## config.mk

```make
export PLATFORM = asap7
export DESIGN_NAME = ibex_irq_sync
export DESIGN_NICKNAME = d
export VERILOG_FILES = /design/src/rtl/ibex_irq_sync.sv
export SDC_FILE = /design/constraint.sdc
export NUM_CORES = 1
export LEC_CHECK = 0
export BUFFER_PORTS_ARGS = -buffer_cell BUFx3_ASAP7_75t_R
export CORE_MARGIN = 1
export CORE_UTILIZATION = 45
export CORNER = TC
export DETAILED_ROUTE_END_ITERATION = 12
export GPL_ROUTABILITY_DRIVEN = 0
export PLACE_DENSITY = 0.82
export SYNTH_ARGS = -nofsm -noshare
export SYNTH_HDL_FRONTEND = slang
export SYNTH_SLANG_ARGS = --single-unit
```

## constraint.sdc

```tcl
# times in ps, capacitances in fF
create_clock -name clk_i -period 200 [get_ports clk_i]
set_input_delay 40 -clock clk_i [delete_from_list [all_inputs] [get_ports clk_i]]
set_output_delay 40 -clock clk_i [all_outputs]
set_load 0.5 [all_outputs]
```

## src/rtl/ibex_irq_sync.sv

```systemverilog
// Interrupt front-end: synchronises raw SoC interrupt lines into the core clock domain,
// latches edge-triggered fast interrupts and sequences the NMI request towards the controller.
module ibex_irq_sync #(
    parameter int unsigned SyncStages   = 2,
    parameter logic [14:0] FastEdgeMask = 15'h0000
) (
    input  logic        clk_i,
    input  logic        rst_i,
    input  logic        irq_software_raw_i,
    input  logic        irq_timer_raw_i,
    input  logic        irq_external_raw_i,
    input  logic [14:0] irq_fast_raw_i,
    input  logic        irq_nmi_raw_i,
    input  logic [14:0] irq_fast_clr_i,
    input  logic        nmi_ack_i,
    input  logic        nmi_mode_i,
    output logic        irq_software_o,
    output logic        irq_timer_o,
    output logic        irq_external_o,
    output logic [14:0] irq_fast_o,
    output logic        irq_nmi_o,
    output logic        nmi_lost_o
);

    localparam int unsigned NumLines = 19;

    typedef enum logic [1:0] {
        NMI_IDLE,
        NMI_PEND,
        NMI_ACTIVE
    } nmi_state_e;

    logic [NumLines-1:0]                  raw_all;
    logic [SyncStages-1:0][NumLines-1:0]  sync_q;
    logic [NumLines-1:0]                  sync;
    logic [14:0]                          fast_sync;
    logic [14:0]                          fast_hist_q;
    logic [14:0]                          fast_edge;
    logic [14:0]                          fast_pend_q;
    logic                                 nmi_sync;
    logic                                 nmi_hist_q;
    logic                                 nmi_edge;
    nmi_state_e                           nmi_state_q;
    logic                                 nmi_queued_q;
    logic                                 mode_seen_q;

    // Bit layout shared by every synchroniser stage: {nmi, fast[14:0], external, timer, software}
    assign raw_all = {irq_nmi_raw_i, irq_fast_raw_i, irq_external_raw_i,
                      irq_timer_raw_i, irq_software_raw_i};

    always_ff @(posedge clk_i or posedge rst_i) begin
        if (rst_i) begin
            sync_q <= '0;
        end else begin
            sync_q <= {sync_q[SyncStages-2:0], raw_all};
        end
    end

    assign sync      = sync_q[SyncStages-1];
    assign fast_sync = sync[17:3];
    assign nmi_sync  = sync[18];

    assign irq_software_o = sync[0];
    assign irq_timer_o    = sync[1];
    assign irq_external_o = sync[2];

    assign fast_edge = fast_sync & ~fast_hist_q & FastEdgeMask;
    assign nmi_edge  = nmi_sync & ~nmi_hist_q;

    // A rising edge outranks a clear arriving in the same cycle, so no interrupt is lost
    always_ff @(posedge clk_i or posedge rst_i) begin
        if (rst_i) begin
            fast_hist_q <= '0;
            fast_pend_q <= '0;
            nmi_hist_q  <= 1'b0;
        end else begin
            fast_hist_q <= fast_sync;
            fast_pend_q <= ((fast_pend_q & ~irq_fast_clr_i) | fast_edge) & FastEdgeMask;
            nmi_hist_q  <= nmi_sync;
        end
    end

    assign irq_fast_o = (fast_pend_q & FastEdgeMask) | (fast_sync & ~FastEdgeMask);

    // An edge arriving in the very cycle the handler finishes is folded into the re-request
    always_ff @(posedge clk_i or posedge rst_i) begin
        if (rst_i) begin
            nmi_state_q  <= NMI_IDLE;
            nmi_queued_q <= 1'b0;
            mode_seen_q  <= 1'b0;
            irq_nmi_o    <= 1'b0;
            nmi_lost_o   <= 1'b0;
        end else begin
            nmi_lost_o <= 1'b0;
            case (nmi_state_q)
                NMI_IDLE: begin
                    if (nmi_edge) begin
                        nmi_state_q <= NMI_PEND;
                        irq_nmi_o   <= 1'b1;
                    end
                end
                NMI_PEND: begin
                    if (nmi_ack_i) begin
                        nmi_state_q  <= NMI_ACTIVE;
                        irq_nmi_o    <= 1'b0;
                        nmi_queued_q <= nmi_edge;
                        mode_seen_q  <= 1'b0;
                    end
                end
                NMI_ACTIVE: begin
                    if (mode_seen_q && !nmi_mode_i) begin
                        mode_seen_q  <= 1'b0;
                        nmi_queued_q <= 1'b0;
                        if (nmi_queued_q || nmi_edge) begin
                            nmi_state_q <= NMI_PEND;
                            irq_nmi_o   <= 1'b1;
                        end else begin
                            nmi_state_q <= NMI_IDLE;
                        end
                    end else begin
                        if (nmi_mode_i) begin
                            mode_seen_q <= 1'b1;
                        end
                        if (nmi_edge) begin
                            if (nmi_queued_q) begin
                                nmi_lost_o <= 1'b1;
                            end else begin
                                nmi_queued_q <= 1'b1;
                            end
                        end
                    end
                end
                default: begin
                    nmi_state_q  <= NMI_IDLE;
                    nmi_queued_q <= 1'b0;
                    mode_seen_q  <= 1'b0;
                    irq_nmi_o    <= 1'b0;
                end
            endcase
        end
    end

endmodule
```

[After elaboration in Yosys (flattened, before gate mapping)]
Cells that the tools add are included.
Storage, ports and cells
  bits of input ports: 38
  register bits: 45
  output and inout bits: 20
Operators by class
  mux-type cells: 20
  reduce and logical (&&, ||, !) cells: 8
  eq/ne operators: 8
  bitwise gates (word level): 3
Operators by type and width (count)
  2-to-1 mux 1 bit: 13
  one-hot mux 1 bit (3 select lines): 3
  AND reduction 3 bit: 3
  != test 2 bit (second input constant): 4
  2-to-1 mux 2 bit: 3
  != test 3 bit (second input constant): 2
  one-hot mux 2 bit (3 select lines): 1
  AND reduction 4 bit: 1
  == test 2 x 1 -> 1 bit (second input constant): 1
  == test 2 bit (second input constant): 1
  zero test 2 bit: 1
  inverter 1 bit: 2
  bitwise AND 1 bit: 1
  logical AND 1 bit: 1
  zero test 1 bit: 1
  logical OR 1 bit: 1

[Longest topological paths before layout]
Gate-level depths: netlist of the first run.
  depth in word-level cells: 6
  depth in mapped cells: 4
  depth with buffers taken out: 4

[Worst setup path before layout of the first run]
OpenSTA, ideal clock, no wires.
  kind: register -> register
  start: reg nmi_state_q[0]
  end: reg nmi_lost_o
  arrival time: 171.9 ps
  path slack: 9.4 ps
  cell stages (with the launch flop): 5
  library setup time: 18.7 ps
  cells stage by stage: DFFASRHQNx1 > OAI21x1 > OR2x6 > OR4x1 > INVx2
On the way
  cells in the longest elaborated chain, start to end: 2
RTL lines
  start: declaration: line 43  | nmi_state_e nmi_state_q;
  start signal: assignment: line 88  | nmi_state_q <= NMI_IDLE;
  start signal: assignment: line 98  | nmi_state_q <= NMI_PEND;
  start signal: assignment: line 104  | nmi_state_q <= NMI_ACTIVE;
  == test 2 bit: line 95  | case (nmi_state_q)
  2-to-1 mux 1 bit: line 95
  end signal: assignment: line 92  | nmi_lost_o <= 1'b0;
  end signal: assignment: line 94  | nmi_lost_o <= 1'b0;
  end signal: assignment: line 126  | nmi_lost_o <= 1'b1;
  end: declaration: line 22  | output logic nmi_lost_o
No other way between the ends.
A chain may end at the register's enable or synchronous reset.

[Worst setup path after layout of the first run]
  start: reg nmi_state_q[0]
  end: reg nmi_queued_q
On the way
  cells in the longest elaborated chain, start to end: 3
RTL lines
  == test 2 bit (tied with other cells): line 95
  != test 3 bit (no line) (tied with other cells)
  AND reduction 3 bit (no line)
  end signal: assignment: line 106  | nmi_queued_q <= nmi_edge;
  end: declaration: line 44  | logic nmi_queued_q;
Several ways; a longest one is shown, not always the timed one.

==> impl_metrics.py, run 1 <==
metrics = {
    "cts": {
        "clk-insertion-delay-late_ps": 54,
        "cts_max_path_buffers": 2,
        "numCtsBuffers": 5,
        "cts.clk_slew.worst_paths_ps": 38,
        "clock_tree.htree_level_count": 2,
        "clock_sinks": 45,
        "tritoncts": "built",
        "root_buffer": "BUFx2_ASAP7_75t_R",
    },
    "timing": {
        "tightestPinTransition_ps": 79.7,
        "layout_min_cycle_time_ps": 195,
        "maximum_clock_frequency_mhz": 5130,
        "slew-limit-headroom": 0.751,
        "drv_slew": 0,
        "fin_tns_setup_ps": 0,
        "timing.final.setup_violations": 0,
        "setup_slack_ps": 5.15,
        "period_share": 0.974,
        "rsz0062_at_grt": "no",
        "fin_worst_skew_ps": 5.36,
        "final-hold-violation-count": 0,
    },
    "pwr": {
        "pwr_density_cell_nw_per_um2": 15800,
        "power_frac_clock": 0.232,
        "ir_worst_vdd_v": 0.00368,
        "combinational_group_share_of_total_power": 0.258,
        "power.share.sequential": 0.510,
        "p_sw_frac": 0.297,
        "power.net_switching_uw": 150,
        "leakage_nw": 19.3,
        "cellInternalPower_uw": 355,
        "power.total_uw": 506,
    },
    "min_path": {
        "worstHoldPathType": "in2async",
    },
    "drt": {
        "wl_per_cell_microns": 1.04,
        "detailroute.via_count": 1309,
        "dr_wl_m4_microns": 34,
        "viasPerCell": 4.39,
        "detail_route.wirelength_microns": 310,
        "postRouteAntennaNets": 0,
        "drt-initial-drc-count": 31,
        "m2Wirelength_microns": 88,
        "remaining_routing_drc_violations": 0,
        "length_of_routed_m3_wiring_microns": 165,
        "drtPass1Iterations": 2,
    },
    "floorplan": {
        "initial_core_util": 0.471,
        "floorplan.rows": 25,
        "die_extent_in_y_microns": 9.02,
        "fp.dieArea_sq_um": 81.3,
        "io-pin-count": 58,
        "core_sq_um": 47.0,
        "die-width_microns": 9.02,
    },
    "synth": {
        "synth_area_sq_um": 22.1,
        "sequential_share_of_the_synthesized_area": 0.770,
        "synth.lib_cells_used.distinct": 20,
        "ys_ff_latch": 45,
        "syn_avg_cell_area_sq_um": 0.176,
        "yosysWarningCount": 1,
        "synthesized_instance_count": 126,
    },
    "critical_path": {
        "worstPathArrival_ps": 231,
        "cp_data_required_time_ps": 236,
        "worst-path-buf-inv": 1,
        "slowest_stage": "DFFASRHQNx1_ASAP7_75t_R",
        "worst_setup_sp_type": "flop",
        "ff2ff_path_depth": 4,
        "worstReg2RegEnd": "nmi_queued_q",
        "rrSetupSlack_ps": 5,
        "critical-path-top-delay-family": "flip-flops",
        "worstPathMaxFanout": 3,
        "worst_setup_path_category": "reg2reg",
        "critical-path-max-stage-delay_ps": 74,
        "r2r_start": "nmi_state_q[0]",
        "timing.critical_path.cells": "BUFx3 > OR3x1 > NAND2x2 > AO32x2",
        "crit_path_end_kind": "flop",
    },
    "global_route": {
        "globalRoute.totalOverflow": 0,
        "grt_use_total": 0.0542,
        "pin_count_of_the_biggest_net_entering_global_routing": 21,
        "grt_first_pass_wirelength_microns": 539,
        "via_count_of_the_first_global_routing_pass": 1374,
    },
    "cells_and_area": {
        "final_nets": 285,
        "fin_util": 0.680,
        "layoutNonFillerInstCount": 298,
        "num_antenna_cells": 0,
        "layout-drive-gt1-share": 0.415,
        "flow.area_growth_from_synthesis_pct": 44.4,
    },
    "run": {
        "maxCapViolations": 0,
    },
    "placed_design": {
        "preCtsSetupSlack_ps": 7.93,
        "port-buffer-count": 42,
        "dp_hpwl_microns": 227,
        "placed_instances": 250,
    },
    "outcome": {
        "result_of_the_run": "complete, no violations",
    },
}
[power by group through the flow]
| stage | registers, mW | clock network (mW) | logic, mW |
|---|---|---|---|
| 3_3_place_gp | 0.266 | 0 | 0.109 |
| 2_1_floorplan | 0.266 | 0 | 0.0791 |
| 6_report | 0.258 | 0.117 | 0.130 |
| 4_1_cts | 0.258 | 0.120 | 0.130 |
| 5_1_grt | 0.259 | 0.127 | 0.137 |
| 3_5_place_dp | 0.267 | 0 | 0.111 |
[sequential cells by signal (all words and copies together) (netlist names)]
name / cells
irq_nmi_o: 1
mode_seen_q: 1
nmi_hist_q: 1
nmi_lost_o: 1
nmi_queued_q: 1
nmi_state_q: 2
sync: 19
sync_q: 19
[synth_stat cells, drive strengths merged]
cell type,count,share of area
AND2,2,0.0079
OR3,1,0.0039
OR2,2,0.012
NAND2,2,0.011
DFFASRHQN,45,0.77
TIEHI,1,0.0020
OA21,1,0.0046
AND3,1,0.0039
AO32,2,0.011
AO21,3,0.012
AO22,1,0.0059
OAI21,1,0.0053
INV,48,0.097
BUF,15,0.049
OR4,1,0.0046
[layout make-up]
| cell class | count | area (sq um) |
|---|---|---|
| Timing Repair Buffer | 85 | 6.93 |
| Inverter | 48 | 2.16 |
| Fill cell | 239 | 15.0 |
| Clock buffer | 7 | 0.510 |
| Sequential cell | 45 | 17.1 |
| Multi-Input combinational cell | 17 | 1.81 |
| Tap cell | 50 | 1.46 |
| Clock inverter | 1 | 0.0875 |
| Tie cell | 45 | 1.97 |
[worst max path at each step]
stage                   start           end  cells past startpoint
6_report       nmi_state_q[0]  nmi_queued_q                      4
5_1_grt        nmi_state_q[0]  nmi_queued_q                      4
4_1_cts        nmi_state_q[0]  nmi_queued_q                      4
3_5_place_dp   nmi_state_q[0]    nmi_lost_o                      4
3_3_place_gp   nmi_state_q[0]    nmi_lost_o                      4
2_1_floorplan  nmi_state_q[0]    nmi_lost_o                      4
[kinds of logic after synthesis]
| kind of cell | share of synthesized area |
|---|---|
| buffers and inverters | 0.146 |
| DFF | 0.770 |
| and+or+nand+nor | 0.0428 |
| AOI/OAI and AO/OA | 0.0388 |
| other | 0.00197 |
[placed cells by master, fill, tap and decap left out, types with 2 or more instances in the layout]
master,instances
AND2x2_ASAP7_75t_R,2
AO21x1_ASAP7_75t_R,3
BUFx2_ASAP7_75t_R,46
BUFx3_ASAP7_75t_R,45
DFFASRHQNx1_ASAP7_75t_R,45
INVx1_ASAP7_75t_R,45
INVx2_ASAP7_75t_R,2
TIEHIx1_ASAP7_75t_R,45
[stage by stage]
| step | instance area (sq um) | hold WS [ps] |
|---|---|---|
| floorplan | 24.1 | 29.6 |
| global placement | 28.4 | 44.1 |
| detailed placement | 28.4 | 44.1 |
| finish | 32.0 | 9.55 |
| CTS | 32.0 | 9.38 |
| global route | 32.0 | 6.91 |
[layer usage]
| metal | up-vias | track usage | share of wire |
|---|---|---|---|
| M2 | 694 | 0.0846 | 0.28 |
| M6 | 0 | 0 | 0 |
| M3 | 64 | 0.122 | 0.53 |
| M4 | 24 | 0.0339 | 0.11 |
| M1 | 527 | - | - |
| M7 | - | 0 | 0 |
| M5 | 0 | 0.0240 | 0.071 |
[worst reg2reg max path: cells and delay by family, from the launching register on]
kind | cells | stage delay (ps)
AND/OR/NAND/NOR | 2 | 47
AO/OA/AOI/OAI | 1 | 28
buffers and inverters | 1 | 28
flip-flops | 1 | 74
[timing repair]
| item | 4_1_cts | 5_1_grt |
|---|---|---|
| setup buffers | 1 | 0 |
| resized for setup | 0 | 0 |
| endpoints found under the setup margin | 1 | 0 |
| endpoints found under the hold margin | 35 | 0 |
| hold buffers | 39 | 0 |
No activity file was read; power rests on OpenSTA's default activity.
==> run 2: changes to the inputs <==
HOLD_SLACK_MARGIN = 3.0   (was unset)
REMOVE_ABC_BUFFERS = 1   (was unset)
==> run 2 against run 1 <==
  * Clock power rose by 3%
  * Hold slack got worse by 0.52 ps
  * Total power up 1.4%
  * Non-clock buffer count increased by 2
  * Clock-buffer cell count shrank 2
  * Global-route usage grew 0.066 points
  * Maximum frequency down 0.89%
  * Critical endpoint is now nmi_lost_o
  * Critical path type unchanged
  * Design area increased by 0.87%
  * Register-to-register slack lost 2 ps
  * Flip-flop and latch count is the same
  * Largest power group unchanged
  * Routed wire length grew 3.2%
==> impl_metrics.py, run 2 (synthesis gave the netlist of run 1 again) <==
metrics = {
    "cts": {
        "cts_max_path_buffers": 2,
        "numCtsBuffers": 5,
        "clk-insertion-delay-late_ps": 56,
        "cts.clk_slew.worst_paths_ps": 42,
        "clock_tree.htree_level_count": 2,
        "clock_sinks": 45,
        "tritoncts": "built",
        "root_buffer": "BUFx2_ASAP7_75t_R",
    },
    "global_route": {
        "via_count_of_the_first_global_routing_pass": 1351,
        "globalRoute.totalOverflow": 0,
        "grt_use_total": 0.0549,
        "grt_first_pass_wirelength_microns": 536,
        "pin_count_of_the_biggest_net_entering_global_routing": 32,
    },
    "timing": {
        "timing.final.setup_violations": 0,
        "drv_slew": 0,
        "fin_worst_skew_ps": 6.10,
        "slew-limit-headroom": 0.792,
        "period_share": 0.983,
        "maximum_clock_frequency_mhz": 5090,
        "layout_min_cycle_time_ps": 197,
        "rsz0062_at_grt": "yes",
        "final-hold-violation-count": 0,
        "setup_slack_ps": 3.39,
        "tightestPinTransition_ps": 66.6,
    },
    "cells_and_area": {
        "flow.area_growth_from_synthesis_pct": 45.6,
        "final_cell_area_sq_um": 32.3,
        "multi_input_comb_area_sq_um": 1.81,
        "layout-drive-gt1-share": 0.420,
        "area_used_by_sequential_logic_in_the_layout_sq_um": 17.1,
        "num_antenna_cells": 0,
        "final_cell_mix": "BUFx2_ASAP7_75t_R (47), INVx1_ASAP7_75t_R (45), DFFASRHQNx1_ASAP7_75t_R (45), TIEHIx1_ASAP7_75t_R (45), BUFx3_ASAP7_75t_R (43)",
        "layoutNonFillerInstCount": 300,
        "fin_util": 0.686,
        "layout.cells.most_common": "BUFx2_ASAP7_75t_R",
        "final_nets": 287,
        "fillers": 229,
    },
    "drt": {
        "viasPerCell": 4.31,
        "detail_route.wirelength_microns": 320,
        "drtPass1Iterations": 4,
        "drt-initial-drc-count": 35,
        "postRouteAntennaNets": 0,
        "detailroute.via_count": 1294,
        "remaining_routing_drc_violations": 0,
        "wl_per_cell_microns": 1.07,
    },
    "min_path": {
        "worstHoldPathType": "in2reg",
        "hold_start": "irq_fast_raw_i[1]",
    },
    "critical_path": {
        "worst_setup_sp_type": "flop",
        "r2r_start": "nmi_state_q[0]",
        "worstPathArrival_ps": 240,
        "crit_path_start": "nmi_state_q[0]",
        "worst_setup_path_category": "reg2reg",
        "cp_data_required_time_ps": 244,
        "crit_path_end_kind": "flop",
        "worstPathMaxFanout": 3,
    },
    "floorplan": {
        "core_sq_um": 47.0,
        "initial_core_util": 0.471,
        "die-width_microns": 9.02,
        "fp.dieArea_sq_um": 81.3,
        "io-pin-count": 58,
        "floorplan.rows": 25,
        "die_extent_in_y_microns": 9.02,
    },
    "outcome": {
        "result_of_the_run": "complete, no violations",
    },
    "placed_design": {
        "preCtsSetupSlack_ps": 9.28,
        "dp_hpwl_microns": 225,
        "port-buffer-count": 42,
        "dpl-instance-area_sq_um": 28.5,
        "placed_instances": 249,
    },
    "run": {
        "maxCapViolations": 0,
    },
    "pwr": {
        "ir_worst_vdd_v": 0.00315,
        "leakage_nw": 19.7,
        "power.total_uw": 512,
        "pwr_density_cell_nw_per_um2": 15900,
    },
}
==> run 2: layer usage <==
metal | track usage | wire [microns]
M2 | 0.0847 | 89
M3 | 0.122 | 173
M4 | 0.0333 | 32
M5 | 0.0284 | 23
M6 | 0 | 0
M7 | 0 | 0
==> run 2: metrics by stage <==
stage,hold slack [ps],setup TNS (ps)
CTS,6.81,0
global placement,44.0,0
detailed placement,44.1,0
global route,3.16,-3.12
floorplan,29.6,0
finish,9.03,0
==> run 2: path summary, 6_finish.rpt <==
kind,depth (start not counted),endpoint,slack (ps)
min in group asynchronous,4,sync_q[16],20
hold reg to reg,1,sync[15],41
max in group asynchronous,5,sync[5],104
setup reg to reg,4,nmi_lost_o,3
setup / recovery,4,nmi_lost_o,3
hold / removal,3,sync_q[4],9
==> run 2: cell type report <==
cell class | instances | share of cell area
clock inverter | 3 | 0.00814
tap | 50 | 0.0452
multi-input combinational | 17 | 0.0561
sequential | 45 | 0.529
timing repair buffer | 87 | 0.222
tie | 45 | 0.0610
inverter | 48 | 0.0669
clock buffer | 5 | 0.0113
==> run 2: timing repair <==
item                                   in CTS  in global routing
hold buffers                               40                  2
setup endpoints to repair                   0                  2
gates resized for setup                     0                  0
endpoints found under the hold margin      33                  2
setup buffers                               0                  1
==> run 2: report_power, final <==
| group | internal (mW) | switching (mW) | leakage (nW) |
|---|---|---|---|
| clock | 0.0335 | 0.0874 | 0.648 |
| sequential | 0.243 | 0.0164 | 8.02 |
| combinational | 0.0783 | 0.0544 | 11.0 |
| total | 0.354 | 0.158 | 19.7 |
==> run 2: critical path, cell delays in order, from the launching register on <==
cell and delay [ps]:
DFFASRHQNx1_ASAP7_75t_R 79, OAI21x1_ASAP7_75t_R 24, OR2x6_ASAP7_75t_R 32, OR4x1_ASAP7_75t_R 41, INVx2_ASAP7_75t_R 9
==> run 3: changes to the inputs <==
ABC_AREA = 1   (was unset)
CORE_ASPECT_RATIO = 0.5   (was unset)
CORE_UTILIZATION = 46   (was 45)
==> run 3 against run 2 <==
  * Final cell count shrank 0.67%
  * Design area grew 3.9%
  * Hold slack worse by 1.7 ps
  * Sequential power fell by 2%
  * Sequential share of layout area decreased by 2.0 points
  * Die area up 5.8%
  * Highest routed layer unchanged
  * Via count is 6.9% higher
==> impl_metrics.py, run 3 <==
metrics = {
    "outcome": {
        "result_of_the_run": "complete, no violations",
    },
    "timing": {
        "rsz0062_at_grt": "no",
        "fin_worst_skew_ps": 4.67,
        "fin_worst_hold_slack_ps": 7.34,
        "fin_tns_setup_ps": 0,
        "maximum_clock_frequency_mhz": 5240,
        "layout_min_cycle_time_ps": 191,
        "final-hold-violation-count": 0,
        "setup_slack_ps": 9.09,
        "slew-limit-headroom": 0.740,
        "tightestPinTransition_ps": 83.2,
        "drv_slew": 0,
        "period_share": 0.955,
        "timing.final.setup_violations": 0,
    },
    "critical_path": {
        "worst-path-buf-inv": 1,
        "crit_top_cell": "NAND2x1_ASAP7_75t_R",
        "cp_data_required_time_ps": 236,
        "worstPathMaxFanout": 3,
        "ff2ff_path_depth": 6,
        "timing.critical_path.cells": "INVx2 > NAND2x1 > NAND2x1 > NAND2x1 > NOR3x1 > OAI21x1",
        "worstReg2RegEnd": "irq_nmi_o",
        "crit_path_end_kind": "flop",
        "slowest_stage": "DFFASRHQNx1_ASAP7_75t_R",
        "worstPathArrival_ps": 227,
        "logic_depth_of_the_worst_path_buffers_included": 6,
        "critical-path-top-delay-family": "flip-flops",
        "critical-path-max-stage-delay_ps": 76,
        "r2r_start": "sync[18]",
        "worst_setup_sp_type": "flop",
        "rrSetupSlack_ps": 9,
        "worst_setup_path_category": "reg2reg",
    },
    "global_route": {
        "via_count_of_the_first_global_routing_pass": 1423,
        "grt_first_pass_wirelength_microns": 569,
        "globalRoute.totalOverflow": 0,
        "grt_use_total": 0.0522,
        "pin_count_of_the_biggest_net_entering_global_routing": 46,
    },
    "cells_and_area": {
        "multi_input_comb_area_sq_um": 3.18,
        "layout-drive-gt1-share": 0.416,
        "area_used_by_sequential_logic_in_the_layout_sq_um": 17.1,
        "fillers": 249,
        "flow.area_growth_from_synthesis_pct": 41.4,
        "num_antenna_cells": 0,
        "final_cell_mix": "BUFx2_ASAP7_75t_R (46), BUFx3_ASAP7_75t_R (46), DFFASRHQNx1_ASAP7_75t_R (45), TIEHIx1_ASAP7_75t_R (45), INVx1_ASAP7_75t_R (42)",
        "final_nets": 299,
    },
    "drt": {
        "drtPass1Iterations": 3,
        "detail_route.wirelength_microns": 331,
        "postRouteAntennaNets": 0,
        "drt-initial-drc-count": 43,
        "remaining_routing_drc_violations": 0,
        "detailroute.via_count": 1383,
        "wl_per_cell_microns": 1.11,
        "viasPerCell": 4.64,
    },
    "cts": {
        "numCtsBuffers": 5,
        "cts_max_path_buffers": 2,
        "cts.clk_slew.worst_paths_ps": 37,
        "tritoncts": "built",
        "clock_tree.htree_level_count": 2,
        "root_buffer": "BUFx2_ASAP7_75t_R",
        "cts_repair_resize_count": 0,
        "clock_sinks": 45,
        "clk-insertion-delay-late_ps": 53,
    },
    "floorplan": {
        "die_extent_in_y_microns": 7.08,
        "core_sq_um": 49.1,
        "io-pin-count": 58,
        "floorplan.rows": 18,
        "fp.dieArea_sq_um": 86.0,
        "initial_core_util": 0.483,
        "die-width_microns": 12.1,
    },
    "synth": {
        "synth.lib_cells_used.distinct": 21,
        "ys_ff_latch": 45,
        "yosysWarningCount": 1,
        "synthesized_instance_count": 137,
        "synth-async-reset-ratio": 1.00,
        "netlist.area_leader.share": 0.720,
        "synth_area_sq_um": 23.7,
        "yosysMostFrequentCell": "DFFASRHQNx1_ASAP7_75t_R",
        "syn_avg_cell_area_sq_um": 0.173,
        "ys_top_cells_by_area": "DFFASRHQNx1_ASAP7_75t_R (72%), INVx1_ASAP7_75t_R (7.9%), BUFx2_ASAP7_75t_R (4.6%)",
        "synthDominantAreaCellType": "DFFASRHQNx1_ASAP7_75t_R",
        "sequential_share_of_the_synthesized_area": 0.720,
        "synth_common_cells": "DFFASRHQNx1_ASAP7_75t_R (45), INVx1_ASAP7_75t_R (43), BUFx2_ASAP7_75t_R (15)",
        "yosys_most_used_dff": "DFFASRHQNx1_ASAP7_75t_R",
    },
    "min_path": {
        "worstHoldPathType": "in2reg",
        "hold_start": "nmi_mode_i",
        "whs_endpoint": "mode_seen_q",
        "hold-path-cell-count": 2,
    },
    "placed_design": {
        "port-buffer-count": 42,
        "dp_hpwl_microns": 249,
        "preCtsSetupSlack_ps": -5.66,
    },
    "pwr": {
        "pwr_density_cell_nw_per_um2": 17500,
        "ir_worst_vdd_v": 0.00670,
        "leakage_nw": 20.8,
    },
    "run": {
        "maxCapViolations": 0,
    },
}
[run 3: cell types whose count changed after synthesis, moves of 2 or more]
| cell | change |
|---|---|
| NOR2x1_ASAP7_75t_R | +5 |
| NAND2x1_ASAP7_75t_R | +4 |
| INVx1_ASAP7_75t_R | -3 |
| AOI21x1_ASAP7_75t_R | +2 |
| INVx4_ASAP7_75t_R | +2 |
| NOR2x2_ASAP7_75t_R | +2 |
| OAI21x1_ASAP7_75t_R | +2 |
[run 3: repair_timing]
action / 4_1_cts / 5_1_grt
endpoints found under the setup margin: 2 / 2
setup buffers: 1 / 2
hold buffers: 39 / 1
endpoints found under the hold margin: 20 / 10
[run 3: cells by family (layout without fill, tap and decap cells)]
logic type | count (synthesis) | after routing | synth area share
buf+inv | 63 | 144 | 0.144
flops | 45 | 45 | 0.720
simple gates | 18 | 18 | 0.0886
compound gates | 10 | 10 | 0.0455
other cells | 1 | 45 | 0.00185
[run 3: cell type report]
| type | count | area share |
|---|---|---|
| clock buffers | 7 | 0.0183 |
| clock inverters | 1 | 0.00218 |
| inverters | 47 | 0.0653 |
| multi-input cells | 28 | 0.0949 |
| flip-flops and latches | 45 | 0.509 |
| well taps | 36 | 0.0313 |
| tie cells | 45 | 0.0587 |
| repair buffers | 89 | 0.220 |
[run 3: layer usage]
| layer | wire length, microns | GRT usage | vias to the layer above |
|---|---|---|---|
| M1 | - | - | 564 |
| M6 | 0 | 0 | 0 |
| M3 | 190 | 0.126 | 78 |
| M5 | 22 | 0.0257 | 0 |
| M7 | 0 | 0 | - |
| M4 | 30 | 0.0240 | 36 |
| M2 | 87 | 0.0800 | 705 |
[run 3: worst register-to-register path, stage by stage, from the launching register on]
cell and delay (ps):
DFFASRHQNx1_ASAP7_75t_R 76, INVx2_ASAP7_75t_R 17, NAND2x1_ASAP7_75t_R 21, NAND2x1_ASAP7_75t_R 14, NAND2x1_ASAP7_75t_R 16, NOR3x1_ASAP7_75t_R 15
OAI21x1_ASAP7_75t_R 14
[run 3: through the flow]
stage               cell area (sq um)  utilization  total power [mW]  instances
CTS                              33.3        0.678             0.583        295
detailed placement               29.6        0.603             0.440        247
global placement                 29.6        0.603             0.435        247
global route                     33.5        0.683             0.606        298
floorplan                        24.4            -             0.391        165
finish                           33.5        0.683             0.585        298
[run 3: worst max path at each step]
stage	start	end	slack, ps
floorplan	nmi_state_q[0]	nmi_state_q[0]	-9
global placement	nmi_state_q[1]	irq_nmi_o	-2
detailed placement	nmi_state_q[1]	irq_nmi_o	-6
CTS	irq_nmi_o	irq_nmi_o	3
global route	sync[18]	irq_nmi_o	0.1
finish	sync[18]	irq_nmi_o	9
[run 3: where the power goes]
group | leakage [nW] | total [mW] | internal [mW] | switching, mW
clock network | 0.725 | 0.128 | 0.0492 | 0.0784
registers | 8.00 | 0.254 | 0.242 | 0.0117
logic | 12.1 | 0.203 | 0.0974 | 0.106
total | 20.8 | 0.585 | 0.389 | 0.196
